[config.mk]
export PLATFORM = ihp-sg13g2
export DESIGN_NAME = apb_mem_slave_p
export DESIGN_NICKNAME = d
export VERILOG_FILES = /design/src/rtl/apb_mem_slave_p.sv
export SDC_FILE = /design/constraint.sdc
export NUM_CORES = 1
export LEC_CHECK = 0
export ABC_AREA = 1
export ABC_CLOCK_PERIOD_IN_PS = 2140
export BUFFER_PORTS_ARGS = -buffer_cell sg13g2_buf_1
export CORE_MARGIN = 20
export CORE_UTILIZATION = 34
export DETAILED_ROUTE_END_ITERATION = 10
export PLACE_DENSITY = 0.57
export REMOVE_ABC_BUFFERS = 1
export SLEW_MARGIN = 20
export SYNTH_ARGS = -nofsm -noshare
export SYNTH_HDL_FRONTEND = slang
export SYNTH_SLANG_ARGS = --single-unit
[constraint.sdc]
create_clock -name pclk_i -period 2.14 [get_ports pclk_i]
set_clock_uncertainty 0.1 [all_clocks]
set_input_delay 0 -clock pclk_i [delete_from_list [all_inputs] [get_ports pclk_i]]
set_output_delay 0 -clock pclk_i [all_outputs]
set_load 0.02 [all_outputs]
[src/rtl/apb_mem_slave_p.sv]
// -----------------------------------------------------------------------------
// apb_mem_slave_p
//
// Parametrised APB memory slave. One instance sits behind each PSELx output
// of the APB decoder. It provides a word-addressed memory with per-byte write
// strobes, a programmable number of PREADY-low wait cycles per transfer, and
// an error response (PSLVERR) for addresses beyond the implemented depth.
// All outputs come straight from flops.
//
// Parameters
//   ADDR_WIDTH   word address width
//   DATA_WIDTH   data width, multiple of 8
//   DEPTH        implemented words, DEPTH <= 2**ADDR_WIDTH
//   WAIT_STATES  PREADY-low access cycles per transfer (0..15)
//
// Ports
//   pclk_i      in   clock, everything on the rising edge
//   preset_ni   in   asynchronous active-low reset
//   pselect_i   in   slave select
//   penable_i   in   access phase
//   pwrite_i    in   1 = write, 0 = read
//   paddr_i     in   word address
//   pwdata_i    in   write data
//   pstrb_i     in   write byte-lane enables (ignored on reads)
//   prdata_o    out  read data, valid with pready_o on a read
//   pready_o    out  transfer completes in this cycle
//   pslverr_o   out  error response, only ever high together with pready_o
// -----------------------------------------------------------------------------
module apb_mem_slave_p #(
  parameter int ADDR_WIDTH  = 7,
  parameter int DATA_WIDTH  = 8,
  parameter int DEPTH       = 128,
  parameter int WAIT_STATES = 0
) (
  input  logic                    pclk_i,
  input  logic                    preset_ni,
  input  logic                    pselect_i,
  input  logic                    penable_i,
  input  logic                    pwrite_i,
  input  logic [ADDR_WIDTH-1:0]   paddr_i,
  input  logic [DATA_WIDTH-1:0]   pwdata_i,
  input  logic [DATA_WIDTH/8-1:0] pstrb_i,
  output logic [DATA_WIDTH-1:0]   prdata_o,
  output logic                    pready_o,
  output logic                    pslverr_o
);

  localparam int LANES = DATA_WIDTH / 8;
  localparam int IDX_W = (DEPTH > 1) ? $clog2(DEPTH) : 1;

  // DEPTH fits in ADDR_WIDTH+1 bits because DEPTH <= 2**ADDR_WIDTH.
  localparam logic [ADDR_WIDTH:0] DEPTH_C = (ADDR_WIDTH + 1)'(DEPTH);

  typedef enum logic [1:0] {
    S_IDLE,
    S_WAIT,
    S_READY
  } state_e;

  state_e                  state_q, state_d;
  logic [3:0]              cnt_q, cnt_d;
  logic                    err_q, err_d;
  logic                    pready_q, pready_d;
  logic                    pslverr_q, pslverr_d;
  logic [DATA_WIDTH-1:0]   prdata_q, prdata_d;

  logic                    addr_oob;
  logic [IDX_W-1:0]        mem_idx;
  logic [DATA_WIDTH-1:0]   rd_word;
  logic                    mem_we;
  logic                    enter_ready;

  // Range check on the live address; the master keeps PADDR stable for the
  // whole transfer, so it is valid both at setup and at completion.
  assign addr_oob = ({1'b0, paddr_i} >= DEPTH_C);

  // Out-of-range addresses are steered to word 0 so the array is never
  // indexed past its end; the data is discarded in that case anyway.
  assign mem_idx = addr_oob ? '0 : paddr_i[IDX_W-1:0];

  // ---------------------------------------------------------------------------
  // Storage: one 8-bit array per byte lane so each strobe maps onto its own
  // write enable. Contents deliberately have no reset and survive preset_ni.
  // ---------------------------------------------------------------------------
  generate
    for (genvar gi = 0; gi < LANES; gi++) begin : g_lane
      logic [7:0] mem_q [DEPTH];

      always_ff @(posedge pclk_i) begin
        if (mem_we && pstrb_i[gi]) begin
          mem_q[mem_idx] <= pwdata_i[gi*8 +: 8];
        end
      end

      assign rd_word[gi*8 +: 8] = mem_q[mem_idx];
    end
  endgenerate

  // ---------------------------------------------------------------------------
  // FSM next state and registered-output next values
  // ---------------------------------------------------------------------------
  always_comb begin
    state_d     = state_q;
    cnt_d       = cnt_q;
    err_d       = err_q;
    pready_d    = 1'b0;
    pslverr_d   = 1'b0;
    prdata_d    = prdata_q;
    mem_we      = 1'b0;
    enter_ready = 1'b0;

    unique case (state_q)
      S_IDLE: begin
        // Only a genuine setup phase starts a transfer; PENABLE high
        // without a preceding setup is ignored.
        if (pselect_i && !penable_i) begin
          err_d = addr_oob;
          if (WAIT_STATES == 0) begin
            enter_ready = 1'b1;
          end else begin
            cnt_d   = 4'(WAIT_STATES);
            state_d = S_WAIT;
          end
        end
      end

      S_WAIT: begin
        if (!pselect_i) begin
          // Master abandoned the transfer.
          state_d = S_IDLE;
          cnt_d   = '0;
        end else if (penable_i) begin
          cnt_d = cnt_q - 4'd1;
          if (cnt_q == 4'd1) begin
            enter_ready = 1'b1;
          end
        end
      end

      S_READY: begin
        // PREADY is high for this single cycle only. The write commits on
        // the edge that closes it, and only if the master is still in the
        // access phase and the address was in range.
        state_d = S_IDLE;
        cnt_d   = '0;
        if (pselect_i && penable_i && pwrite_i && !err_q) begin
          mem_we = 1'b1;
        end
      end

      default: begin
        state_d = S_IDLE;
        cnt_d   = '0;
      end
    endcase

    if (enter_ready) begin
      state_d   = S_READY;
      pready_d  = 1'b1;
      pslverr_d = err_d;
      // Reads load PRDATA as READY is entered; writes leave it untouched.
      if (!pwrite_i) begin
        prdata_d = err_d ? '0 : rd_word;
      end
    end
  end

  // ---------------------------------------------------------------------------
  // State and output registers
  // ---------------------------------------------------------------------------
  always_ff @(posedge pclk_i or negedge preset_ni) begin
    if (!preset_ni) begin
      state_q   <= S_IDLE;
      cnt_q     <= '0;
      err_q     <= 1'b0;
      pready_q  <= 1'b0;
      pslverr_q <= 1'b0;
      prdata_q  <= '0;
    end else begin
      state_q   <= state_d;
      cnt_q     <= cnt_d;
      err_q     <= err_d;
      pready_q  <= pready_d;
      pslverr_q <= pslverr_d;
      prdata_q  <= prdata_d;
    end
  end

  assign pready_o  = pready_q;
  assign pslverr_o = pslverr_q;
  assign prdata_o  = prdata_q;

endmodule

[ihp-sg13g2_excerpts/config.mk]
# Some lines of ihp-sg13g2/config.mk
# The design's config.mk overrides what is set with ?=.
export DONT_USE_CELLS += \
sg13g2_lgcp_1 \
sg13g2_sighold \
sg13g2_slgcp_1 \
sg13g2_dfrbp_2
export IO_PLACER_V ?= Metal2
export IO_PLACER_H ?= Metal3
export CORE_MARGIN ?= 17.5
export PLACE_DENSITY ?= 0.65
export MIN_ROUTING_LAYER    ?= Metal2
export MAX_ROUTING_LAYER    ?= Metal5
[ihp-sg13g2_excerpts/tech.lef]
# Some lines of ihp-sg13g2/lef/sg13g2_tech.lef
LAYER Metal2
  TYPE ROUTING ;
  DIRECTION VERTICAL ;
  PITCH 0.48 ;
  WIDTH 0.20 ;
END Metal2
LAYER Metal3
  TYPE ROUTING ;
  DIRECTION HORIZONTAL ;
  PITCH 0.42 ;
  WIDTH 0.20 ;
END Metal3
LAYER Metal4
  TYPE ROUTING ;
  DIRECTION VERTICAL ;
  PITCH 0.48 ;
  WIDTH 0.20 ;
END Metal4
LAYER Metal5
  TYPE ROUTING ;
  DIRECTION HORIZONTAL ;
  PITCH 0.42 ;
  WIDTH 0.20 ;
END Metal5
# Some lines of ihp-sg13g2/lef/sg13g2_stdcell.lef
SITE CoreSite
  CLASS CORE ;
  SIZE 0.48 BY 3.78 ;
END CoreSite
[ihp-sg13g2_excerpts/setRC.tcl]
# Some lines of ihp-sg13g2/setRC.tcl
# Resistance in kohm and capacitance in pF, per um of wire. Final timing uses extracted values instead.
set_layer_rc -layer Metal2 -resistance 2.53519E-03 -capacitance 1.69121E-04
set_layer_rc -layer Metal3 -resistance 1.54329E-03 -capacitance 1.82832E-04
set_layer_rc -layer Metal4 -resistance 6.31424E-04 -capacitance 1.66454E-04
set_layer_rc -layer Metal5 -resistance 6.84051E-04 -capacitance 8.57431E-05
set_wire_rc -signal -resistance 2.07259E-03 -capacitance 1.73072E-04
set_wire_rc -clock -resistance 2.48603E-03 -capacitance 1.44812E-04
[ihp-sg13g2_excerpts/cells.lib]
/* Excerpt of the cell library that the flow read, with its values unchanged. Cells: for some kinds
   of gate, the type with the most total area after synthesis of the first run. It also covers part
   of the worst setup path after layout of the first run. Some of that path's arcs have their delay
   table, with only the index points near the path's slews and loads. The other tables are samples,
   cut to their first index points. Everything else is left out. */
/* ihp-sg13g2/lib/sg13g2_stdcell_typ_1p20V_25C.lib */
library (sg13g2_stdcell_typ_1p20V_25C) {
  delay_model : table_lookup;
  capacitive_load_unit (1,pf);
  leakage_power_unit : "1pW";
  time_unit : "1ns";
  voltage_unit : "1V";
  input_threshold_pct_fall : 50;
  input_threshold_pct_rise : 50;
  nom_temperature : 25;
  nom_voltage : 1.2;
  output_threshold_pct_fall : 50;
  output_threshold_pct_rise : 50;
  slew_lower_threshold_pct_fall : 20;
  slew_lower_threshold_pct_rise : 20;
  slew_upper_threshold_pct_fall : 80;
  slew_upper_threshold_pct_rise : 80;
  operating_conditions (sg13g2_stdcell_typ_1p20V_25C) {
    process : 1;
    temperature : 25;
    voltage : 1.2;
  }
  lu_table_template (TIMING_DELAY_7x7ds1) {
    variable_1 : input_net_transition;
    variable_2 : total_output_net_capacitance;
  }
  power_lut_template (passive_POWER_7x1ds1) {
    variable_1 : input_transition_time;
  }
  cell (sg13g2_dfrbpq_1) {
    area : 48.9888;
    cell_leakage_power : 510.516;
    pin (Q) {
      direction : "output";
      function : "IQ";
      max_capacitance : 0.3;
    }
    pin (CLK) {
      direction : "input";
      capacitance : 0.00276968;
      internal_power () {
        rise_power (passive_POWER_7x1ds1) {
          index_1 ("0.0186, 0.0966");
          values ( \
            "0.0110468, 0.0106605" \
          );
        }
      }
    }
    pin (D) {
      direction : "input";
      capacitance : 0.00141962;
    }
    pin (RESET_B) {
      direction : "input";
      capacitance : 0.00508666;
    }
    ff (IQ,IQN) {
      clear : "RESET_B'";
      clocked_on : "CLK";
      next_state : "D";
    }
  }
  cell (sg13g2_dlygate4sd3_1) {
    area : 16.3296;
    pin (X) {
      direction : "output";
      function : "A";
      max_capacitance : 0.3;
      timing () {
        related_pin : "A";
        timing_sense : positive_unate;
        timing_type : combinational;
        cell_rise (TIMING_DELAY_7x7ds1) {
          index_1 ("0.0186, 0.0966");
          index_2 ("0.0234, 0.039");
          values ( \
            "0.422955, 0.467798", \
            "0.463611, 0.508373" \
          );
        }
      }
    }
    pin (A) {
      direction : "input";
      capacitance : 0.00150175;
    }
  }
  cell (sg13g2_inv_1) {
    area : 5.4432;
    pin (Y) {
      direction : "output";
      function : "!(A)";
      max_capacitance : 0.3;
      timing () {
        related_pin : "A";
        timing_sense : negative_unate;
        timing_type : combinational;
        cell_fall (TIMING_DELAY_7x7ds1) {
          index_1 ("0.0186, 0.0966");
          index_2 ("0.001, 0.0234");
          values ( \
            "0.0198838, 0.0721482", \
            "0.0396842, 0.11785" \
          );
        }
      }
    }
    pin (A) {
      direction : "input";
      capacitance : 0.00286745;
    }
  }
  cell (sg13g2_nand2_1) {
    area : 7.2576;
    cell_leakage_power : 81.2456;
    pin (Y) {
      direction : "output";
      function : "!(A*B)";
      max_capacitance : 0.3;
      timing () {
        related_pin : "A";
        timing_sense : negative_unate;
        timing_type : combinational;
        cell_rise (TIMING_DELAY_7x7ds1) {
          index_1 ("0.174, 0.3294, 0.6408");
          index_2 ("0.001, 0.0234");
          values ( \
            "0.0541793, 0.163308", \
            "0.0673349, 0.215685", \
            "0.0822709, 0.29173" \
          );
        }
      }
    }
    pin (A) {
      direction : "input";
      capacitance : 0.00288593;
    }
    pin (B) {
      direction : "input";
      capacitance : 0.00297812;
    }
  }
  cell (sg13g2_nor2b_2) {
    area : 12.7008;
    pin (Y) {
      direction : "output";
      function : "!(A+!B_N)";
      max_capacitance : 0.6;
      timing () {
        related_pin : "B_N";
        timing_sense : positive_unate;
        timing_type : combinational;
        cell_fall (TIMING_DELAY_7x7ds1) {
          index_1 ("0.0186, 0.0966, 0.174");
          index_2 ("0.001, 0.0468");
          values ( \
            "0.0700496, 0.129777", \
            "0.10684, 0.167617", \
            "0.131482, 0.193655" \
          );
        }
      }
    }
    pin (A) {
      direction : "input";
      capacitance : 0.00567165;
    }
    pin (B_N) {
      direction : "input";
      capacitance : 0.00268047;
    }
  }
  cell (sg13g2_nor3_1) {
    area : 9.072;
    pin (Y) {
      direction : "output";
      function : "!(A+B+C)";
      max_capacitance : 0.3;
      timing () {
        related_pin : "A";
        timing_sense : negative_unate;
        timing_type : combinational;
        cell_fall (TIMING_DELAY_7x7ds1) {
          index_1 ("0.0186, 0.0966, 0.174, 0.3294");
          index_2 ("0.001, 0.0234");
          values ( \
            "0.0278029, 0.0786997", \
            "0.0590057, 0.125673", \
            "0.0774816, 0.161785", \
            "0.102843, 0.216692" \
          );
        }
      }
    }
    pin (A) {
      direction : "input";
      capacitance : 0.00301098;
    }
    pin (B) {
      direction : "input";
      capacitance : 0.00302226;
    }
    pin (C) {
      direction : "input";
      capacitance : 0.00289876;
    }
  }
  cell (sg13g2_o21ai_1) {
    area : 9.072;
    cell_leakage_power : 126.64;
    pin (Y) {
      direction : "output";
      function : "!((A1+A2)*B1)";
      max_capacitance : 0.3;
    }
    pin (A1) {
      direction : "input";
      capacitance : 0.00337155;
    }
    pin (A2) {
      direction : "input";
      capacitance : 0.0033406;
    }
    pin (B1) {
      direction : "input";
      capacitance : 0.00320963;
    }
  }
}
# Word-level counts from Yosys, hierarchy flattened
# Memories as Yosys holds them, arrays and structs flattened.
# Cells that the tools add are included.
# classes
add_sub_neg	1
n_bitwise	2
n_eq_ne	6
reduce_logical	11
muxes	20
# ops
operator	n
1-bit 2-to-1 mux	12
4-bit 2-to-1 mux	2
8-bit 2-to-1 mux	1
4-bit one-hot mux with 2 select lines	1
3-bit inequality test (second input constant)	2
2-bit AND reduction	3
1-bit logical AND	5
4-bit by 1-bit == test with 1-bit output (second input constant)	1
2-bit 2-to-1 mux	2
2-bit one-hot mux with 2 select lines	1
4-bit by 1-bit subtractor with 4-bit output (second input constant)	1
2-bit by 1-bit == test with 1-bit output (second input constant)	1
2-bit == test (second input constant)	1
1-bit logical NOT	2
2-bit logical NOT	1
2-bit inequality test (second input constant)	1
1-bit inverter	2
1-bit one-hot mux with 2 select lines	1
# word_totals
in_bits	21
ff_bits	17
ramBits	1024
mem_count	1
word_cells	47
# mem_list
memory	words	width	read_ports	rd_clocked_by_memory_dff	wr	line_no	source
g_lane[0].mem_q	128	8	1	0	1	87	logic [7:0] mem_q [DEPTH];

# Longest topological paths before layout
# Gate-level depths: netlist of the first run.
# logic_depth
word_depth	8
depth_mapped	17
ltp_nobuf	14

# Least setup slack after synthesis of the first run
# No wires, ideal clock.
# synth_path
path_kind	register to register
from	register state_q[1]
to	memory g_lane[0].mem_q[65][6]
arrival_ps	1035
setup_ps	126
stages_incl_launch_ff	12
n_path_buf	5
path_slack_ps	879
required_time_ps	1914
cell_sequence	dfrbpq_1 nand4_1 nor3_1 buf_4 and2_1 buf_4 buf_8 nand2_2 buf_4 buf_8 nand2_1 o21ai_1
# synth_between
elab_chain_len	5
# synth_rtl
element	line_no	source
start: declaration	60	state_e state_q, state_d;
start signal: assignment	180	state_q <= state_d;
2-bit == test	112	unique case (state_q)
1-bit 2-to-1 mux	112	
1-bit logical AND	90	if (mem_we && pstrb_i[gi]) begin
1-bit 2-to-1 mux	90	
1-bit 2-to-1 mux (not written as such)	91	mem_q[mem_idx] <= pwdata_i[gi*8 +: 8];
end: declaration	87	
# No other way between the ends.

# Worst setup path in the final report of the first run
# layout_path
from	input port paddr_i[6]
to	register prdata_q[3] (netlist: prdata_o[3])
# layout_between
elab_chain_len	2
# layout_rtl
element	line_no	source
start: declaration	40	input logic [ADDR_WIDTH-1:0] paddr_i,
memory 128 x 8 bit	-	
8-bit 2-to-1 mux	163	prdata_d = err_d ? '0 : rd_word;
end signal: assignment	185	prdata_q <= prdata_d;
end: declaration	65	logic [DATA_WIDTH-1:0] prdata_q, prdata_d;
# No other way between the ends.
# A chain may end at the register's enable or synchronous reset.

# The excerpt's cells in the synthesized netlist of the first run
# synth_cell_usage
lib_cell	n	area_um2
dfrbpq_1	1035	50703.4
nand2_1	2388	17331.1
o21ai_1	1168	10596.1
inv_1	160	870.9
nor2b_2	5	63.5
nor3_1	6	54.4
other types (22)	1234	15785.0
all cells	5996	95404.5

# Cell delays on the worst setup path of the routed design of the first run
# Extracted parasitics: loads include the wires, and delays are computed at the effective capacitance, not at the whole load.
# layout_launch
path_kind	input to register
port_arrival_ns	0.0000
# layout_arcs
lib_cell	arc	edge_in_out	input_wire_delay_ns	input_slew_ns	load_pF	arc_delay_ns	out_arrival_ns
dlygate4sd3_1	A->X	rise->rise	0.0007	0.0014	0.0338	0.4431	0.4438
buf_1	A->X	rise->rise	0.0020	0.1503	0.0196	0.1528	0.5986
inv_1	A->Y	rise->fall	0.0002	0.0889	0.0064	0.0558	0.6546
nor2_2	B->Y	fall->rise	0.0001	0.0376	0.0048	0.0480	0.7026
dlygate4sd3_1	A->X	rise->rise	0.0000	0.0420	0.0255	0.4410	1.1437
inv_2	A->Y	rise->fall	0.0003	0.1178	0.0625	0.1450	1.2891
nor2_2	B->Y	fall->rise	0.0027	0.1150	0.0330	0.1689	1.4606
buf_1	A->X	rise->rise	0.0005	0.1567	0.0472	0.2320	1.6932
nand2_1	B->Y	rise->fall	0.0008	0.1973	0.0324	0.2429	1.9369
nand2_1	A->Y	fall->rise	0.0017	0.2041	0.0186	0.1483	2.0869
nor3_1	A->Y	rise->fall	0.0005	0.1237	0.0038	0.0745	2.1619
nor2b_2	B_N->Y	fall->fall	0.0000	0.0470	0.0040	0.0874	2.2494
nor2_1	B->Y	fall->rise	0.0000	0.0249	0.0052	0.0626	2.3120
# layout_path_end
arrival_ns	2.3120
required_time_ns	2.3492
path_slack_ns	0.0372

==> results of run 1 <==
## final cells by class
cell class | count | area, um2 | share of cell area (%)
flip-flops and latches | 1035 | 50700 | 46.4
multi-input cells | 4224 | 33900 | 31.0
clock buffers | 182 | 8260 | 7.55
repair buffers | 875 | 8100 | 7.41
tie cells | 1025 | 7440 | 6.80
inverters | 171 | 976 | 0.892
## routing by layer
layer | GRT usage (%) | up-vias
Metal3 | 15.7 | 893
Metal4 | 0.320 | 37
Metal1 | - | 21900
Metal5 | 0.0278 | -
Metal2 | 20.5 | 20000
## cell usage in the layout, fill, tap and decap left out, drive strengths merged
cell / Yosys / routed
nand4: 2 / 2
nand3: 150 / 150
nor2: 328 / 328
dfrbpq: 1035 / 1035
buf: 564 / 1039
inv: 171 / 171
nand2b: 2 / 2
tiehi: 1 / 1024
and2: 9 / 9
o21ai: 1168 / 1168
tielo: 1 / 1
nand2: 2479 / 2479
nor3: 12 / 12
dlygate4sd3: 0 / 18
a22oi: 7 / 7
a21oi: 37 / 37
nor2b: 30 / 30
## worst reg2reg max path: stages (launching register included)
cell and delay [ns]:
dfrbpq_1 0.21, nand4_1 0.10, nor3_1 0.12, buf_1 0.27
and2_1 0.19, buf_2 0.20, nand2_1 0.29, buf_2 0.20
o21ai_1 0.11
## logic make-up (layout without fill, tap and decap cells)
logic type             count (synthesis)  in the layout  share of synthesized area, %
AND/OR/NAND/NOR                     3012           3012                          24.0
AO/OA/AOI/OAI                       1212           1212                          11.6
flip-flops                          1035           1035                          53.1
buffers and inverters                735           1228                          11.3
other                                  2           1025                        0.0152
## timing repair
item | 4_1_cts | 5_1_grt
hold buffers | 17 | 1
hold endpoints to repair | 35 | 7
endpoints found under the setup margin | 0 | 1
resized for setup | 0 | 1
## final timing paths
| kind | slack (ns) | endpoint | from | depth (start not counted) |
|---|---|---|---|---|
| max in group asynchronous | 1.35 | prdata_o[0]$_DFFE_PN0P_ | preset_ni | 3 |
| max reg2reg | 0.23 | g_lane[0].mem_q[63][7]$_DFFE_PP_ | state_q[1]$_DFFE_PN0P_ | 8 |
| max | 0.04 | prdata_o[3]$_DFFE_PN0P_ | paddr_i[6] | 13 |
| min reg2reg | 0.18 | err_q$_DFF_PN0_ | err_q$_DFF_PN0_ | 1 |
| min | 0.15 | g_lane[0].mem_q[33][7]$_DFFE_PP_ | pwdata_i[7] | 4 |
| min in group asynchronous | 0.45 | pready_o$_DFF_PN0_ | preset_ni | 3 |
## registers in the layout, indices dropped and copies added, names as in the netlist
signal	cells
pready_o	1
err_q	1
state_q	1
g_lane.mem_q	1024
prdata_o	8
## power by group
part	switching (mW)	internal, mW
registers	0.0642	26.3
logic	1.02	0.300
clock network	6.31	12.4
total	7.40	39.0
## per-stage QoR
stage | hold slack (ns) | setup slack (ns) | TNS [ns] | area [um2] | instances
global route | 0.0451 | 0.0127 | 0 | 109000 | 7512
detailed placement | 0.0795 | -0.407 | -3.11 | 101000 | 7312
global placement | 0.0613 | -0.153 | -0.966 | 101000 | 7311
finish | 0.153 | 0.0372 | 0 | 109000 | 7512
floorplan | -0.0419 | -0.650 | -315.10 | 93000 | 6455
CTS | 0.0287 | 0.133 | 0 | 109000 | 7511
==> metrics, run 1 <==
DR top layer=Metal5; Pwr per Cell Area=424 mW/mm2; Metal3 wire length=110 mm; H-tree depth=5; global-route usage over all layers=9.04%; Initial Util=34.3%; worst slew pin tran=0.548 ns; Chip Width=570 um; fin nets=7,532; IO Count=31; Core Util, Final=39.3%; first drt pass iteration count=5; Initial DRC Count=2,341; clk slew on worst S/H paths=0.02 ns; Vias=42,800; final WL=233 mm; deepest clock path buffer count=4; post-layout min period=2.10 ns; TritonCTS buffer count=179; ys flop type=dfrbpq_1; total core area=0.278 mm2; distinct cell type count after synthesis=28; Max Fclk=476 MHz; first-pass GRT wire length=333 mm; die area=0.325 mm2; fill cell count=17,500; syn avg cell area=15.9 um2; WL per Instance=31.0 um; Root Buffer=buf_16; worst path bufs/invs=6; share of the synthesized area in the top cell type=53.1%; Post-Syn Area=0.0954 mm2; GPL Wtd Cong=0.493; cell row count=139; maximum vdd drop=32.1 mV; Area contributors post-synth=dfrbpq_1, nand2_1, o21ai_1, buf_8, buf_4; routed vias/inst=5.70; Pleak=11,100 nW; worst hold path class=input pin to flop; vias in the first global route=42,500; initial antenna violation count=5; # DRC=0; most frequent cell after synthesis=nand2_1; max-fanout violation count=1; period utilization=98.3%; Max Slew Vio Count=0; largest net degree at the start of global routing=17; WP data arrival=2.31 ns; CTS tree=done; RSZ-0062 raised after global routing=false; critical path class=input pin to flop; grt total ovfl=0; CP Cell Sequence=dlygate4sd3_1, buf_1, inv_1, nor2_2, dlygate4sd3_1, inv_2, nor2_2, buf_1, nand2_1, nand2_1, nor3_1, nor2b_2, nor2_1; Crit path required time=2.35 ns; Clock Latency Late Sink=0.44 ns; Tapcells=0; leading area contributor after synthesis=dfrbpq_1; Critical Path Fanout Max=8; clk sinks=1,035; post-detail-place hpwl=179 mm; CP Launch Type=input pin; Final Hold Vio Count=0; register bit total from synthesis=1,035; largest delay contributor family on the critical path=buffers and inverters; sequential cell area fraction in the yosys report=53.1%; Pwr Total=46.4 mW; Metal4 wire length=8.41 mm; Gate Count Post-Synth=5,996; layout cell share with drive strength beyond 1=8.13%; area grow syn2layout=14.7%; # setup viols final=0; top post-synthesis cells by count=nand2_1, o21ai_1, dfrbpq_1; MaxCap Viol Count=0; status=complete, but fails checks; n_diodes=0; Slew Limit Headroom=78.1%; ANT nets after route=0; PortBufs=29; Metal2 wire length=114 mm; Synthesis Warnings=1; failing checks=max-fanout violations; die height=570 um; CP Capture Type=flop; critical path's slowest cell=dlygate4sd3_1; postcts setup bufs=0; CP peak stage delay=0.44 ns
Power figures use the tool's default switching activity.
==> inputs of run 2 (changes only) <==
--- a/config.mk
+++ b/config.mk
@@ -5,13 +5,12 @@
 export SDC_FILE = /design/constraint.sdc
 export NUM_CORES = 1
 export LEC_CHECK = 0
-export ABC_AREA = 1
 export ABC_CLOCK_PERIOD_IN_PS = 2140
 export BUFFER_PORTS_ARGS = -buffer_cell sg13g2_buf_1
 export CORE_MARGIN = 20
 export CORE_UTILIZATION = 34
 export DETAILED_ROUTE_END_ITERATION = 10
-export PLACE_DENSITY = 0.57
+export PLACE_DENSITY = 0.58
 export REMOVE_ABC_BUFFERS = 1
 export SLEW_MARGIN = 20
 export SYNTH_ARGS = -nofsm -noshare
==> run 2 against run 1 <==
The flow still finishes with violations (max-fanout violations). Global-route usage decreased by 0.096 points. Highest routed layer unchanged. Critical path type unchanged. Die area is 5.0% lower. Count of clock-buffer cells in the layout unchanged.
==> metrics, run 2 <==
status=complete, but fails checks; failing checks=max-fanout violations; critical path's slowest cell=dlygate4sd3_1; total core area=0.263 mm2; ys flop type=dfrbpq_1; register bit total from synthesis=1,035; largest delay contributor family on the critical path=buffers and inverters; first-pass GRT wire length=306 mm; Synthesis Warnings=1; Initial DRC Count=1,681; area grow syn2layout=19.7%; Pleak=10,400 nW; Chip Width=555 um; Metal2 wire length=108 mm; distinct cell type count after synthesis=35; IO Count=31; Root Buffer=buf_16; final WL=218 mm; max reg flops=1,024; Comb power frac=3.7%; GPL Wtd Cong=0.483; Final Hold Vio Count=0; Largest Register=g_lane.mem_q; sequential group share of total power=56.5%; Critical Path Fanout Max=4; fill cell count=15,300; PortBufs=29; clk sinks=1,035; # setup viols final=0; Metal4 wire length=5.61 mm; Max Fclk=483 MHz; CTS tree=done; CP Cell Sequence=dlygate4sd3_1, buf_1, dlygate4sd3_1, nor3_2, nand2b_1, a21oi_2, nand4_1, buf_1, a21oi_1, a22oi_1; Area contributors post-synth=dfrbpq_1, mux2_1, buf_4, mux4_1, a22oi_1; routed vias/inst=6.27; fin nets=5,267; critical path class=input pin to flop; worst hold path class=input pin to flop; Setup TNS=0 ns; Pint=39.3 mW; Clock Latency Late Sink=0.43 ns; switching share of power=16.0%; Slew Limit Headroom=76.2%; CP Launch Type=input pin; largest net degree at the start of global routing=17; most frequent cell after synthesis=mux2_1; leading cell type in the layout, fill and taps excluded=mux2_1; grt total ovfl=0; clk slew on worst S/H paths=0.03 ns; worst r2r src=state_q[1]$_DFFE_PN0P_; final worst slack=0.0704 ns; layout cell share with drive strength beyond 1=10.3%; die height=555 um; global-route usage over all layers=8.94%; clock group share of total power=39.8%; sequential cell area fraction in the yosys report=56.2%; CP Capture Type=flop; worst path bufs/invs=4; Gate Count Post-Synth=3,716; Critical Path End=prdata_o[0]$_DFFE_PN0P_; first drt pass iteration count=4; Psw=7.48 mW; cell row count=135; area of the multi-input gates=0.0335 mm2; worst slack, placed=-0.118 ns; worst slew pin tran=0.596 ns; Vias=32,900; Tapcells=0; deepest clock path buffer count=4; die area=0.308 mm2; Crit path required time=2.33 ns; vias in the first global route=35,100; Max Slew Vio Count=0; MaxCap Viol Count=0; WL per Instance=41.6 um; ANT nets after route=0; dpl cell area=0.0995 mm2; post-detail-place hpwl=165 mm; Post-Syn Area=0.0903 mm2; initial antenna violation count=3; reg2reg setup slack=0.25 ns; Sequential Area=0.0507 mm2; n_diodes=0; H-tree depth=5; post-route cell area=0.108 mm2; Initial Util=34.4%; TritonCTS buffer count=179; Worst Setup SP=penable_i; most frequent cells in the layout=mux2_1, dfrbpq_1, tiehi; maximum vdd drop=24.3 mV; max-fanout violation count=1; syn avg cell area=24.3 um2; post-layout min period=2.07 ns; period utilization=96.7%; # DRC=0; hold_sp=paddr_i[6]; CP peak stage delay=0.40 ns; top post-synthesis cells by count=mux2_1, dfrbpq_1, a22oi_1; share of the synthesized area in the top cell type=56.2%; worst reg2reg path depth=9; RSZ-0062 raised after global routing=false; Pwr per Cell Area=433 mW/mm2; Metal3 wire length=104 mm; cell count along the critical path=10; leading area contributor after synthesis=dfrbpq_1; FF-to-FF End=g_lane[0].mem_q[45][0]$_DFFE_PP_; WP data arrival=2.26 ns
[run 2: cell count changes after synthesis, sizes merged, moves of 14 or more]
cell and delta:
a21o +14, mux2 +1216, a21oi +24, nand3 -123, mux4 +65, buf -113, nand2 -2297, nor2 -257
inv -147, a221oi +82, nand2b +43, a22oi +201, o21ai -1023
[run 2: metal layers]
layer | up-vias | share of wire (%) | GRT usage (%)
Metal5 | - | 0.12 | 0.0141
Metal4 | 24 | 2.6 | 0.0745
Metal3 | 724 | 48 | 15.5
Metal2 | 15800 | 50 | 20.6
Metal1 | 16400 | - | -
[run 2: power groups by stage]
stage / logic [mW] / clock network, mW / registers (mW)
floorplan: 0.627 / 0 / 26.6
global placement: 1.68 / 0 / 26.6
detailed placement: 1.69 / 0 / 26.6
CTS: 1.71 / 18.7 / 26.4
global route: 1.89 / 19.4 / 26.4
finish: 1.74 / 18.6 / 26.4
[run 2: layout make-up]
cell class / instances / share of cell area [%]
Sequential cell: 1035 / 46.9
Multi-Input combinational cell: 2204 / 31.0
Clock buffer: 182 / 7.64
Timing Repair Buffer: 777 / 7.45
Tie cell: 1025 / 6.88
Inverter: 24 / 0.124
[run 2: tightest hold or removal path, delay by kind of cell]
kind            cells  cell delay, ns
compound gates      2            0.15
buf+inv             2            0.33
simple gates        1            0.13
[run 2: worst min-delay path by stage]
| stage | endpoint | cells after the start |
|---|---|---|
| after global routing | prdata_o[7]$_DFFE_PN0P_ | 6 |
| after detailed placement | state_q[1]$_DFFE_PN0P_ | 2 |
| final | prdata_o[2]$_DFFE_PN0P_ | 5 |
| after floorplan | state_q[1]$_DFFE_PN0P_ | 1 |
| after CTS | prdata_o[2]$_DFFE_PN0P_ | 5 |
| after global placement | state_q[1]$_DFFE_PN0P_ | 2 |
[run 2: what timing repair did]
item	4_1_cts	5_1_grt
endpoints found under the setup margin	0	1
hold buffers	16	0
gates resized for setup	0	1
setup buffers	0	0
endpoints found under the hold margin	116	0
[run 2: cells by family after synthesis]
kind of cell / share of synthesized area (%)
AO/OA/AOI/OAI: 6.08
buffers and inverters: 6.76
flip-flops: 56.2
multiplexers: 27.2
other: 0.0161
AND/OR/NAND/NOR: 3.81
[run 2: per-stage QoR]
step                      instances  hold WS [ns]  util, %  total power, mW
final                          5247         0.130     41.1             46.8
after global placement         5049        0.0653     37.9             28.3
after global routing           5247        0.0607     41.1             47.7
after detailed placement       5049        0.0655     37.9             28.3
after CTS                      5247       0.00161     41.1             46.8
after floorplan                4288       -0.0453        -             27.2
==> inputs of run 3 (changes only) <==
--- a/config.mk
+++ b/config.mk
@@ -6,7 +6,7 @@
 export NUM_CORES = 1
 export LEC_CHECK = 0
 export ABC_CLOCK_PERIOD_IN_PS = 2140
-export BUFFER_PORTS_ARGS = -buffer_cell sg13g2_buf_1
+export BUFFER_PORTS_ARGS = -buffer_cell sg13g2_buf_2
 export CORE_MARGIN = 20
 export CORE_UTILIZATION = 34
 export DETAILED_ROUTE_END_ITERATION = 10
==> run 3 against run 2 <==
Largest cell class unchanged. Register-to-register slack got worse by 0.06 ns. Worst hold slack improved by 0.0061 ns. Highest routed layer unchanged. The flow finishes with violations (max-fanout violations, negative setup slack). Wire length increased by 1.2%. Largest power group unchanged. Cell area decreased by 0.85%. Sequential share of layout area increased by 0.40 points.
==> metrics, run 3 (synthesized netlist as in run 2, its figures left out) <==
largest net degree at the start of global routing=17; Max Slew Vio Count=0; fin nets=5,240; Clock Latency Late Sink=0.44 ns; MaxCap Viol Count=0; cell count along the critical path=11; TritonCTS buffer count=179; most frequent cells in the layout=mux2_1, dfrbpq_1, tiehi; failing checks=max-fanout violations, negative setup slack; Psw=7.47 mW; Worst Setup SP=paddr_i[6]; initial antenna violation count=2; first-pass GRT wire length=308 mm; area grow syn2layout=18.7%; IO Count=31; worst slew pin tran=0.593 ns; post-detail-place hpwl=165 mm; Critical Path Fanout Max=8; clock group share of total power=39.8%; clk slew on worst S/H paths=0.02 ns; # DRC=0; H-tree depth=5; deepest clock path buffer count=4; Pwr Total=46.8 mW; GPL Wtd Cong=0.479; Pleak=10,400 nW; worst reg2reg path depth=9; worst slack, placed=-0.224 ns; Tapcells=0; final worst slack=-0.0177 ns; global-route usage over all layers=9.04%; Initial DRC Count=1,729; cell row count=135; Pwr per Cell Area=437 mW/mm2; dpl cell area=0.0986 mm2; status=complete, but fails checks; max reg flops=1,024; hold_sp=pselect_i; CTS tree=done; maximum vdd drop=9.82 mV; die area=0.308 mm2; WL per Instance=42.3 um; grt total ovfl=0; Root Buffer=buf_16; critical path class=input pin to flop; # setup viols final=1; largest delay contributor family on the critical path=buffers and inverters; vias in the first global route=35,100; critical path's slowest cell=nor2_1; Max Fclk=463 MHz; switching share of power=16.0%; PortBufs=29; max-fanout violation count=1; worst r2r src=state_q[1]$_DFFE_PN0P_; Final Hold Vio Count=0; CP peak stage delay=0.39 ns; Vias=32,600; Hold Path Stages=4; post-layout min period=2.16 ns; die height=555 um; CP Capture Type=flop; worst hold path class=input pin to flop; ANT nets after route=0; Initial Util=34.4%; Metal4 wire length=5.74 mm; WP data arrival=2.36 ns; Chip Width=555 um; sequential group share of total power=56.4%; Slew Limit Headroom=76.3%; CP Launch Type=input pin; Crit path required time=2.35 ns; postcts setup bufs=0; total core area=0.263 mm2; Comb power frac=3.8%; Fin Hold WS=0.136 ns; routed vias/inst=6.25; clk sinks=1,035; final WL=221 mm; Metal2 wire length=108 mm; post-route cell area=0.107 mm2; Core Util, Final=40.8%; first drt pass iteration count=5; CP Cell Sequence=dlygate4sd3_1, buf_2, nor2_1, buf_1, and2_1, a22oi_1, nand4_1, buf_2, a21oi_1, a22oi_1, dlygate4sd3_1; period utilization=101%; layout cell share with drive strength beyond 1=10.4%; Metal3 wire length=106 mm; Pint=39.3 mW; RSZ-0062 raised after global routing=false; leading cell type in the layout, fill and taps excluded=mux2_1; worst path bufs/invs=5; Largest Register=g_lane.mem_q
[run 3: cell type report]
type | instances | area, um2
Antenna cell | 1 | 5.44
Tie cell | 1025 | 7440
Clock buffer | 182 | 8260
Multi-Input combinational cell | 2204 | 33500
Sequential cell | 1035 | 50700
Inverter | 24 | 134
Timing Repair Buffer | 750 | 7130
Fill cell | 15400 | 156000
[run 3: per-layer routing]
layer / vias to the layer above / part of all wire (%) / GRT usage (%)
Metal4: 33 / 2.6 / 0.326
Metal3: 621 / 48 / 15.8
Metal1: 16300 / - / -
Metal5: - / 0.36 / 0.0804
Metal2: 15700 / 49 / 20.3
[run 3: tightest hold or removal path: stages]
cell,delay (ns)
dlygate4sd3_1,0.36
buf_2,0.10
inv_2,0.09
nor3_2,0.07
[run 3: what timing repair did]
item / in CTS / in global routing
hold buffers: 20 / 1
hold endpoints to repair: 133 / 2
setup endpoints to repair: 0 / 1
gates resized for setup: 0 / 1
[run 3: through the flow]
stage / instances / TNS [ns]
floorplan: 4288 / 0
global placement: 5017 / -0.576
detailed placement: 5018 / -0.573
CTS: 5220 / 0
global route: 5220 / 0
finish: 5221 / -0.0177
[run 3: power by group through the flow]
stage	sequential (mW)	combinational (mW)	clock [mW]
2_1_floorplan	26.6	0.627	0
3_3_place_gp	26.6	1.71	0
3_5_place_dp	26.6	1.71	0
4_1_cts	26.4	1.74	18.7
5_1_grt	26.4	1.91	19.4
6_report	26.4	1.77	18.6
[run 3: worst paths after layout]
check	slack [ns]	to
hold / removal	0.14	pready_o$_DFF_PN0_
setup / recovery	-0.02	prdata_o[0]$_DFFE_PN0P_
min in group asynchronous	0.43	prdata_o[7]$_DFFE_PN0P_
max in group asynchronous	1.46	err_q$_DFF_PN0_
setup reg to reg	0.19	prdata_o[0]$_DFFE_PN0P_
hold reg to reg	0.17	err_q$_DFF_PN0_
